[config.mk]
export PLATFORM = asap7
export DESIGN_NAME = signed_data_narrow
export DESIGN_NICKNAME = d
export VERILOG_FILES = /design/src/rtl/signed_data_pkg.sv /design/src/rtl/signed_data_sat.sv /design/src/rtl/signed_data_narrow.sv
export SDC_FILE = /design/constraint.sdc
export NUM_CORES = 1
export LEC_CHECK = 0
export ABC_AREA = 1
export BUFFER_PORTS_ARGS = -buffer_cell BUFx2_ASAP7_75t_R
export CORE_MARGIN = 2.5
export CORE_UTILIZATION = 30
export CORNER = TC
export CTS_BUF_LIST = BUFx2_ASAP7_75t_R
export CTS_CLUSTER_DIAMETER = 40
export CTS_CLUSTER_SIZE = 20
export DETAILED_ROUTE_END_ITERATION = 8
export SLEW_MARGIN = 20
export SYNTH_ARGS = -nofsm -noshare
export SYNTH_HDL_FRONTEND = slang
export SYNTH_SLANG_ARGS = --single-unit
[constraint.sdc]
# times in ps, capacitances in fF
create_clock -name clk_i -period 400 [get_ports clk_i]
set_input_delay 20 -clock clk_i [delete_from_list [all_inputs] [get_ports clk_i]]
set_output_delay 20 -clock clk_i [all_outputs]
set_load 2 [all_outputs]
[src/rtl/signed_data_pkg.sv]
// Shared types for the signed/unsigned sample narrowing pipeline.
// The stage-register struct is sized from L_WD_DEF; override both together.
package signed_data_pkg;

  localparam int SAT_CNT_WD = 16;
  localparam int L_WD_DEF   = 24;
  localparam int S_WD_DEF   = 16;
  localparam int VAL_WD     = L_WD_DEF + 1;

  typedef logic [SAT_CNT_WD-1:0] sat_cnt_t;

  typedef struct packed {
    logic [VAL_WD-1:0] data;
    logic              is_signed;
    logic              vld;
  } stage_t;

endpackage

[src/rtl/signed_data_sat.sv]
// Combinational saturator: clamps a VAL_WD-bit value to S_WD bits, signed or unsigned.
module signed_data_sat #(
  parameter int VAL_WD = 25,
  parameter int S_WD   = 16
) (
  input  logic [VAL_WD-1:0] value,
  input  logic              is_signed,
  output logic [S_WD-1:0]   data,
  output logic              sat
);

  // NOTE: every output gets a default first, so no path leaves one unassigned (no latch).
  always_comb begin
    data = value[S_WD-1:0];
    sat  = 1'b0;
    if (is_signed) begin
      // In range only when all bits from the S_WD sign bit upward agree.
      if (!(&value[VAL_WD-1:S_WD-1] || ~|value[VAL_WD-1:S_WD-1])) begin
        sat  = 1'b1;
        data = {value[VAL_WD-1], {(S_WD-1){~value[VAL_WD-1]}}};
      end
    end else if (|value[VAL_WD-1:S_WD]) begin
      sat  = 1'b1;
      data = '1;
    end
  end

endmodule

[src/rtl/signed_data_narrow.sv]
// Two-stage valid/ready narrowing pipeline (shift, then saturate) with a saturation counter.
// Optional rounding before the shift: define SIGNED_DATA_NARROW_ROUND_EN.
module signed_data_narrow
  import signed_data_pkg::*;
#(
  parameter int L_WD  = L_WD_DEF,
  parameter int S_WD  = S_WD_DEF,
  parameter int SHIFT = 0
) (
  input  logic                  clk_i,
  input  logic                  rst_i,
  input  logic [L_WD-1:0]       data_i,
  input  logic                  signed_i,
  input  logic                  valid_i,
  output logic                  ready_o,
  output logic [S_WD-1:0]       data_o,
  output logic                  sat_o,
  output logic                  valid_o,
  input  logic                  ready_i,
  input  logic                  clr_cnt_i,
  output logic [SAT_CNT_WD-1:0] sat_cnt_o
);

  stage_t          s1;
  logic [L_WD:0]   ext;
  logic [L_WD:0]   rnd;
  logic [L_WD:0]   shifted;
  logic [S_WD-1:0] sat_data;
  logic            sat_flag;
  logic            adv1;
  logic            adv2;

  assign adv2    = !valid_o || ready_i;
  assign adv1    = !s1.vld || adv2;
  assign ready_o = adv1;

  assign ext = {signed_i & data_i[L_WD-1], data_i};

`ifdef SIGNED_DATA_NARROW_ROUND_EN
  if (SHIFT > 0) begin : g_round
    localparam logic [L_WD:0] HALF = (L_WD+1)'(1) << (SHIFT - 1);
    // Wraps in L_WD+1 bits; a rounding carry out of range is caught by the saturator.
    assign rnd = ext + HALF;
  end else begin : g_no_round
    assign rnd = ext;
  end
`else
  assign rnd = ext;
`endif

  always_comb begin
    if (signed_i) shifted = $unsigned($signed(rnd) >>> SHIFT);
    else          shifted = rnd >> SHIFT;
  end

  // NOTE: sequential state uses non-blocking assignments so both stages see pre-edge values.
  always_ff @(posedge clk_i or posedge rst_i) begin
    if (rst_i) begin
      s1 <= '0;
    end else if (adv1) begin
      s1.vld       <= valid_i;
      s1.data      <= shifted;
      s1.is_signed <= signed_i;
    end
  end

  signed_data_sat #(
    .VAL_WD (L_WD + 1),
    .S_WD   (S_WD)
  ) u_sat (
    .value     (s1.data),
    .is_signed (s1.is_signed),
    .data      (sat_data),
    .sat       (sat_flag)
  );

  always_ff @(posedge clk_i or posedge rst_i) begin
    if (rst_i) begin
      valid_o <= 1'b0;
      data_o  <= '0;
      sat_o   <= 1'b0;
    end else if (adv2) begin
      valid_o <= s1.vld;
      data_o  <= sat_data;
      sat_o   <= sat_flag;
    end
  end

  // Clear has priority; the count sticks at all-ones instead of wrapping.
  always_ff @(posedge clk_i or posedge rst_i) begin
    if (rst_i) begin
      sat_cnt_o <= '0;
    end else if (clr_cnt_i) begin
      sat_cnt_o <= '0;
    end else if (valid_o && ready_i && sat_o && (sat_cnt_o != '1)) begin
      sat_cnt_o <= sat_cnt_o + 1'b1;
    end
  end

endmodule
; Word level (Yosys, flattened, before mapping)
; Index checks and enable logic that the tools add are counted.
[totals]
register_bits = 61
inputBits = 30
out_inout_bits = 35
elab_cells = 32
[classes]
add_sub_neg = 1
n_eq_ne = 1
n_mux = 8
n_bitwise = 2
n_reduce_logical = 13
[ops]
columns = op, count
row1 = two-way mux 16 bit, 5
row2 = adder 16 x 1 -> 16 bit (second input constant), 1
row3 = inequality test 16 bit (second input constant), 1
row4 = AND reduction 10 bit, 1
row5 = OR reduction 10 bit, 1
row6 = OR reduction 9 bit, 1
row7 = logical AND 1 bit, 3
row8 = logical NOT 1 bit, 3
row9 = logical OR 1 bit, 3
row10 = two-way mux 1 bit, 3
row11 = nonzero test 2 bit, 1
row12 = AND 1 bit, 1
row13 = NOT 1 bit, 1

; Longest topological paths before layout
; Gate-level depths: netlist of the first run.
[depth]
ltp_word = 5
depth_mapped = 10
ltp_nobuf = 8

; Modules after synthesis
; From an unflattened synthesis of the first run, not the netlist that was laid out.
[unflattened]
hier_cells = 415
hier_area_um2 = 53.596
[modules_own_cells]
columns = mod, n_inst, cells_per_inst, area_per_inst_um2, seq_area_each_um2
row1 = signed_data_narrow, 1, 340, 45.708, 23.124
row2 = signed_data_sat, 1, 75, 7.888, 0.000

; Worst setup path after synthesis of the first run
; Ideal clock, no wire load.
[synth_timing]
path_kind = flip-flop to flip-flop
start = register sat_cnt_o[4]
end = register sat_cnt_o[7]
setup_time_ps = 25.8
t_arrival_ps = 245.9
setup_slack_ps = 128.3
stages_incl_launch_ff = 10
path_buffers = 1
path_cell_list = DFFASRHQNx1 -> NOR2x1 -> NAND2x1 -> NOR2x2 -> NAND2x2 -> OAI21x1 -> BUFx6f -> NOR2x1 -> INVx1 -> AOI21x1
[synth_between]
elab_chain_cells = 3
elab_cells_between_ends = 6
[synth_rtl]
columns = element, line_no
row1 = "start, declared", signed_data_narrow.sv:21  ; output logic [SAT_CNT_WD-1:0] sat_cnt_o
row2 = "start signal, assigned", signed_data_narrow.sv:96  ; sat_cnt_o <= sat_cnt_o + 1'b1;
row3 = adder 16 x 1 -> 16 bit / inequality test 16 bit (equally long branches), "signed_data_narrow.sv:96, signed_data_narrow.sv:95"
row4 = two-way mux 16 bit / logical AND 1 bit (equally long branches), signed_data_narrow.sv:95  ; end else if (valid_o && ready_i && sat_o && (sat_cnt_o != '1)) begin
row5 = two-way mux 16 bit / nonzero test 2 bit (equally long branches), n/a
; Parallel ways exist; a longest one is shown, timed or not. The select of a mux whose other input is x is not followed.
; A chain may end at the register's enable or synchronous reset.

; Worst setup path after layout of the first run
[layout_timing]
start = register valid_o
end = output port ready_o
[layout_between]
elab_chain_cells = 3
[layout_rtl]
columns = element, line_no
row1 = "start, declared", signed_data_narrow.sv:18  ; output logic valid_o,
row2 = "start signal, assigned", signed_data_narrow.sv:83  ; valid_o <= s1.vld;
row3 = logical NOT 1 bit, signed_data_narrow.sv:33  ; assign adv2 = !valid_o || ready_i;
row4 = logical OR 1 bit, signed_data_narrow.sv:33
row5 = logical OR 1 bit, signed_data_narrow.sv:34  ; assign adv1 = !s1.vld || adv2;
row6 = "end, declared", signed_data_narrow.sv:15  ; output logic ready_o,
; No other way between the ends.

==> flow_summary.toml, run 1 <==
[die]
ios = 65
die_area_um2 = 323
fp-row-count = 47
coreArea_um2 = 164
dieHeight_um = 18.0
die-width_um = 18.0
start_util_pct = 30.8

[sta]
max_freq_mhz = 2700
grt_setup_unrepaired = "false"
relSlewSlack_pct = 44.2
min_period_over_period_pct = 92.4
whs_ps = 7.93
finalSetupViolCount = 0
finalSetupTns_ps = 0
slew_violations = 0
period_needed_ps = 370
clock-skew-final_ps = 6.76
finalHoldViolCount = 0
tightest_slew_ps = 179

[worst_setup_path]
cp_max_fo = 14
cp.arrival_ps = 350
required_ps = 380
end_kind = "primary output"
path_cells = "NOR2x2 > AND2x2 > INVx1 > BUFx3 > BUFx2"
crit_path_max_incr_delay_ps = 72
critPathSlowestCell = "DFFASRHQNx1"
worstSetupPathType = "flop to primary output"
cp-start-kind = "flop"

[yosys]
synth_top_area_share_pct = 45.8
synthTopCellsByArea = "DFFASRHQNx1, OAI21x1, AO21x1, INVx1, NAND2x1"
yosysSeqAreaShare_pct = 45.8
yosys_warnings = 1
yosys.area.top_type = "DFFASRHQNx1"
synthTopCellsByCount = "INVx1, DFFASRHQNx1, OAI21x1"
syn_avg_cell_area_um2 = 0.137
synth.distinct_cells = 25
synthFlopType = "DFFASRHQNx1"
ys_ff_latch = 61
netlist_area_um2 = 50.5
synthCells = 369
synth.most_common_cell = "INVx1"
async_flop_share_pct = 100

[hold_path]
holdCritPathClass = "input pin to asynchronous set/reset pin"

[clocking]
cts_setup_buffers = 0
cts.root.buffer_cell = "BUFx2"
clock-sinks = 61
cts_buffer_depth = 2
h-tree-depth = 3
cts_buffers = 9
cts_tree = "built"
clk-insertion-delay-late_ps = 66
clk_pin_slew_ps = 32

[layout]
regArea_um2 = 23.1
syn_to_final_growth_pct = 33.3
drive_above_1_share_pct = 37.0
nFillCells = 860
fin_nets = 609
diodes = 0
final_core_util_pct = 41.1
multi_input_area_um2 = 22.4

[detailed_routing]
viasPerCell = 5.54
wl_mm = 1.13
initialDrtViolationCount = 78
dr.pass1.iters = 2
vias = 3758
drc_errors = 0
antenna_left = 0
wl_per_cell_um = 1.66

[placement]
place_hpwl_um = 823
io_buffers = 64
place_congestion = 0.539

[pwr]
p_leak_nw = 46.9
ir_worst_vdd_mv = 1.46
power.density_mw_per_mm2 = 6170

[run]
drv_cap = 0

[grt]
grt_pass1_vias = 3671
grt_pass1_wl_mm = 1.82
grt_max_degree = 54
track_usage_pct = 4.35
grt-ovfl-total = 0

[outcome]
status = "finished, final reports clean"
==> cell usage in the layout, fill, tap and decap left out, types with 6 or more instances in the layout <==
cell type,instances
OAI21x1,32
AND3x1,25
AOI21x1,19
TIEHIx1,61
BUFx2,158
NAND3x1,12
AND2x2,20
INVx1,61
NOR2x1,28
BUFx3,7
INVx2,10
NAND2x1,30
DFFASRHQNx1,61
OA21x2,6
AO21x1,31
==> final cells by class <==
cell class              count  area share, %
flip-flops and latches     61           34.4
multi-input cells         220           33.2
clock buffers              10           1.08
well taps                  94           4.07
repair buffers            157           17.9
tie cells                  61           3.97
clock inverters             6          0.694
inverters                  69           4.66
==> kinds of logic (layout without fill, tap and decap cells) <==
family | after synthesis | count (layout) | synth area share [%]
xor gates and xnor gates | 2 | 2 | 0.635
and+or+nand+nor | 128 | 128 | 24.7
other | 1 | 61 | 0.0867
AOI/OAI and AO/OA | 90 | 90 | 18.9
DFF | 61 | 61 | 45.8
buffers and inverters | 87 | 242 | 9.91
==> worst max-delay path: cells and delay by family, from the launching register on <==
kind	cells	cell delay [ps]
AND/OR/NAND/NOR	2	77
flip-flops	1	72
buffers and inverters	3	131
==> metal layers <==
metal | routed length [µm] | track usage, % | part of all wire (%)
M7 | 0 | 0 | 0
M6 | 0 | 0 | 0
M5 | 27 | 0.884 | 2.4
M4 | 115 | 2.64 | 10
M3 | 570 | 8.97 | 51
M2 | 413 | 8.64 | 37
==> where the power goes <==
part | switching, W | internal (W)
Sequential | 0.0000161 | 0.000165
Combinational | 0.0000729 | 0.0000581
Clock | 0.0000722 | 0.0000311
==> worst paths after layout <==
check | start | endpoint | slack, ps | cells after the start
worst max-delay path | valid_o | ready_o | 30 | 5
worst min register to register | s1[0] | valid_o | 52 | 1
worst min-delay path | rst_i | sat_cnt_o[2] | 8 | 5
worst max register to register | sat_cnt_o[4] | sat_cnt_o[0] | 79 | 9
min in group clk_i | ready_i | sat_o | 12 | 4
max in group asynchronous | rst_i | data_o[9] | 293 | 7
==> sequential cells by signal (all words and copies together) (netlist names) <==
name       count
sat_cnt_o     16
sat_o          1
valid_o        1
s1            27
data_o        16
==> through the flow <==
step | cells | setup WS [ps] | area [µm²] | total power [W]
after detailed placement | 576 | 79.4 | 59.3 | 0.000299
final | 678 | 30.3 | 67.3 | 0.000415
after CTS | 666 | 6.06 | 65.8 | 0.000415
after global routing | 678 | 8.15 | 67.3 | 0.000433
after global placement | 576 | 82.9 | 59.3 | 0.000298
after floorplan | 429 | 128 | 53.1 | 0.000277
==> what timing repair did <==
action / 4_1_cts / 5_1_grt
gates resized for setup: 0 / 1
endpoints found under the hold margin: 32 / 37
setup endpoints to repair: 0 / 1
hold buffers: 74 / 10
(Power assumes the default switching activity.)
==> run 2: changes to the inputs <==
--- a/config.mk
+++ b/config.mk
@@ -7,13 +7,15 @@
 export LEC_CHECK = 0
 export ABC_AREA = 1
 export BUFFER_PORTS_ARGS = -buffer_cell BUFx2_ASAP7_75t_R
-export CORE_MARGIN = 2.5
+export CORE_ASPECT_RATIO = 1.2
+export CORE_MARGIN = 1.5
 export CORE_UTILIZATION = 30
 export CORNER = TC
 export CTS_BUF_LIST = BUFx2_ASAP7_75t_R
 export CTS_CLUSTER_DIAMETER = 40
 export CTS_CLUSTER_SIZE = 20
 export DETAILED_ROUTE_END_ITERATION = 8
+export SKIP_CTS_REPAIR_TIMING = 1
 export SLEW_MARGIN = 20
 export SYNTH_ARGS = -nofsm -noshare
 export SYNTH_HDL_FRONTEND = slang
==> flow_summary.toml, run 2 (synthesis gave the netlist of run 1 again) <==
[outcome]
status = "finished, violations left"
violations = "negative hold slack"

[sta]
min_period_over_period_pct = 79.7
period_needed_ps = 319
finalSetupViolCount = 0
slew_violations = 0
whs_ps = -6.59
finalSetupTns_ps = 0
tightest_slew_ps = 223
grt_setup_unrepaired = "false"
clock-skew-final_ps = 5.85
relSlewSlack_pct = 30.2
max_freq_mhz = 3140
finalHoldViolCount = 12

[die]
dieHeight_um = 17.2
die-width_um = 14.8
coreArea_um2 = 166
start_util_pct = 30.4
ios = 65
fp-row-count = 52
die_area_um2 = 255

[layout]
drive_above_1_share_pct = 35.9
top_regs = "s1 x27, data_o x16, sat_cnt_o x16"
final_cell_mix = "BUFx2, INVx1, DFFASRHQNx1, TIEHIx1, OAI21x1"
fin_nets = 602
diodes = 0
syn_to_final_growth_pct = 31.5
final_common_cell = "BUFx2"
largest_reg_flops = 27
top_register = "s1"

[run]
drv_cap = 0

[worst_setup_path]
path_depth = 4
cp_top_family = "buffers and inverters"
r2r_cells = 9
reg2reg_slack_ps = 98
path_cells = "NOR2x1 > AND2x2 > INVx1 > BUFx2"
critPathSlowestCell = "DFFASRHQNx1"
cp-start-kind = "flop"
worstReg2RegStart = "sat_cnt_o[0]"
reg2reg_to = "sat_cnt_o[12]"
worstSetupPathType = "flop to primary output"
cp_max_fo = 16
cp.arrival_ps = 299
required_ps = 380
cp.buffers_inverters = 2
end_kind = "primary output"
crit_path_max_incr_delay_ps = 66

[detailed_routing]
wl_per_cell_um = 1.50
wl_m2_um = 410
vias = 3704
wl_mm = 1.02
initialDrtViolationCount = 92
drc_errors = 0
viasPerCell = 5.45
dr.pass1.iters = 2
wl_m4_um = 81
dr_wl_m3_um = 501
antenna_left = 0

[grt]
grt-ovfl-total = 0
grt_pass1_wl_mm = 1.61
grt_pass1_vias = 3265
track_usage_pct = 4.84
grt_max_degree = 47

[clocking]
clock-sinks = 61
cts.root.buffer_cell = "BUFx2"
cts_tree = "built"
h-tree-depth = 3
cts_buffers = 9
cts_buffer_depth = 2
clk_pin_slew_ps = 32
clk-insertion-delay-late_ps = 63

[placement]
place_hpwl_um = 769
io_buffers = 64
place_congestion = 0.502

[pwr]
power.total_w = 0.000404
ir_worst_vdd_mv = 1.12
power.density_mw_per_mm2 = 6080
p_leak_nw = 45.4

[hold_path]
holdCritPathClass = "input pin to asynchronous set/reset pin"
run 2: cell types whose count changed in the layout (fill, tap and decap cells not counted), sizes merged:
cell	delta
INV	-1
BUF	-7
run 2: area by class of cell:
type,count,area (µm²)
fillers,892,99.6
flip-flops and latches,61,23.1
multi-input cells,220,22.3
repair buffers,150,11.1
inverters,69,3.13
well taps,104,3.03
tie cells,61,2.67
clock buffers,10,0.729
clock inverters,5,0.335
run 2: per-stage QoR:
stage / instances / setup WS, ps / util [%] / area (µm²)
2_1_floorplan: 429 / 128 / - / 53.1
3_3_place_gp: 588 / 99.9 / 36.0 / 59.7
3_5_place_dp: 588 / 95.0 / 36.0 / 59.7
4_1_cts: 603 / 76.7 / 36.6 / 60.8
5_1_grt: 680 / 59.8 / 40.0 / 66.4
6_report: 680 / 81.3 / 40.0 / 66.4
run 2: per-layer routing:
layer / track usage (%) / share of wire, %
M7: 0 / 0
M6: 0 / 0
M5: 1.37 / 2.5
M4: 2.22 / 7.9
M3: 9.30 / 49
M2: 10.8 / 40
run 2: how the worst max path moves through the flow:
| stage | from | to | slack (ps) |
|---|---|---|---|
| after global placement | sat_cnt_o[0] | sat_cnt_o[0] | 100 |
| after global routing | valid_o | ready_o | 60 |
| after floorplan | sat_cnt_o[4] | sat_cnt_o[7] | 128 |
| after detailed placement | sat_cnt_o[0] | sat_cnt_o[0] | 95 |
| after CTS | valid_o | ready_o | 77 |
| final | valid_o | ready_o | 81 |
run 2: where the power goes:
group / total (W) / internal [W] / switching [W] / leakage, nW
combinational: 0.000128 / 0.0000563 / 0.0000716 / 33.8
sequential: 0.000181 / 0.000165 / 0.0000157 / 10.6
clock: 0.0000954 / 0.0000290 / 0.0000664 / 1.01
total: 0.000404 / 0.000250 / 0.000154 / 45.4
==> run 3: changes to the inputs <==
==> constraint.sdc (replaced) <==
# times in ps, capacitances in fF
create_clock -name clk_i -period 266 [get_ports clk_i]
set_input_delay 13.3 -clock clk_i [delete_from_list [all_inputs] [get_ports clk_i]]
set_output_delay 13.3 -clock clk_i [all_outputs]
set_load 2 [all_outputs]
==> flow_summary.toml, run 3 (synthesis gave the netlist of run 1 again) <==
[layout]
fin_cells = 720
final_cell_mix = "BUFx2, DFFASRHQNx1, TIEHIx1"
final_common_cell = "BUFx2"
drive_above_1_share_pct = 40.9
diodes = 0
largest_reg_flops = 27
top_regs = "s1 x27, data_o x16, sat_cnt_o x16"
top_register = "s1"
fin_nets = 642
final_core_util_pct = 42.3
multi_input_area_um2 = 22.6
regArea_um2 = 23.1
syn_to_final_growth_pct = 39.3
nFillCells = 848

[placement]
pre_cts_ws_ps = -7.70
dp.cells = 611
place_hpwl_um = 807
place_congestion = 0.513
io_buffers = 64

[sta]
tightest_slew_ps = 146
grt_setup_unrepaired = "true"
clock-skew-final_ps = 6.60
relSlewSlack_pct = 54.4
layout_setup_ws_ps = 2.02
finalSetupViolCount = 0
period_needed_ps = 264
slew_violations = 0
max_freq_mhz = 3790
min_period_over_period_pct = 99.2
finalHoldViolCount = 0
whs_ps = 10.1

[worst_setup_path]
end_kind = "flop"
cp_max_fo = 9
r2r_cells = 8
required_ps = 312
worstSetupPathType = "flop to flop"
cp.arrival_ps = 310
cp-start-kind = "flop"

[die]
dieHeight_um = 17.2
start_util_pct = 30.4
coreArea_um2 = 166
ios = 65
die-width_um = 14.8
fp-row-count = 52
die_area_um2 = 255

[detailed_routing]
vias = 3925
wl_per_cell_um = 1.49
drc_errors = 0
viasPerCell = 5.45
initialDrtViolationCount = 71
antenna_left = 0
dr.pass1.iters = 2
wl_mm = 1.07

[pwr]
power.density_mw_per_mm2 = 8970
ir_worst_vdd_mv = 2.07
p_leak_nw = 52.5

[grt]
grt-ovfl-total = 0
track_usage_pct = 4.99
grt_pass1_wl_mm = 1.64
grt_pass1_vias = 3268
grt_max_degree = 32

[clocking]
clock-sinks = 61
cts_buffers = 9
cts.root.buffer_cell = "BUFx2"
h-tree-depth = 3
clk_pin_slew_ps = 33
cts_buffer_depth = 2
clk-insertion-delay-late_ps = 65
cts_tree = "built"

[hold_path]
holdCritPathClass = "input pin to asynchronous set/reset pin"

[outcome]
status = "finished, final reports clean"

[run]
drv_cap = 0
[run 3: routing by layer]
layer	routed length, µm	GRT usage, %
M4	81	2.26
M7	0	0
M6	0	0
M3	524	9.60
M5	27	1.40
M2	438	11.2
[run 3: report_power, final]
group / leakage (nW) / switching, W / internal [W]
Clock: 1.04 / 0.000103 / 0.0000442
Sequential: 10.6 / 0.0000198 / 0.000248
Combinational: 40.9 / 0.000117 / 0.0000993
[run 3: area by class of cell]
cell class | instances | area share (%)
repair buffers | 190 | 20.8
multi-input cells | 220 | 32.1
tie cells | 61 | 3.80
well taps | 104 | 4.31
inverters | 69 | 4.52
clock inverters | 5 | 0.498
flip-flops and latches | 61 | 32.9
clock buffers | 10 | 1.04
[run 3: metrics by stage]
stage	TNS, ps	total power (W)	instance area (µm²)
2_1_floorplan	-13.8	0.000417	53.1
3_3_place_gp	0	0.000461	61.8
3_5_place_dp	-63.5	0.000463	61.8
4_1_cts	-128	0.000607	62.9
5_1_grt	-64.4	0.000658	70.3
6_report	0	0.000630	70.3
[run 3: critical path, stage by stage, from the launching register on]
cell and delay (ps):
DFFASRHQNx1 71, NOR2x1 21, NAND2x1 23, NOR2x2 21
NAND2x2 15, OAI21x1 21, BUFx4f 34, OA21x2 28
NOR2x1 9
[run 3: worst paths after layout]
kind / startpoint / slack (ps) / to
worst max-delay path: sat_cnt_o[5] / 2 / sat_cnt_o[13]
worst min-delay path: rst_i / 10 / sat_cnt_o[9]
worst max register to register: sat_cnt_o[5] / 2 / sat_cnt_o[13]
worst min register to register: s1[0] / 53 / valid_o
max in group asynchronous: rst_i / 163 / s1[1]
min in group clk_i: valid_i / 11 / s1[0]
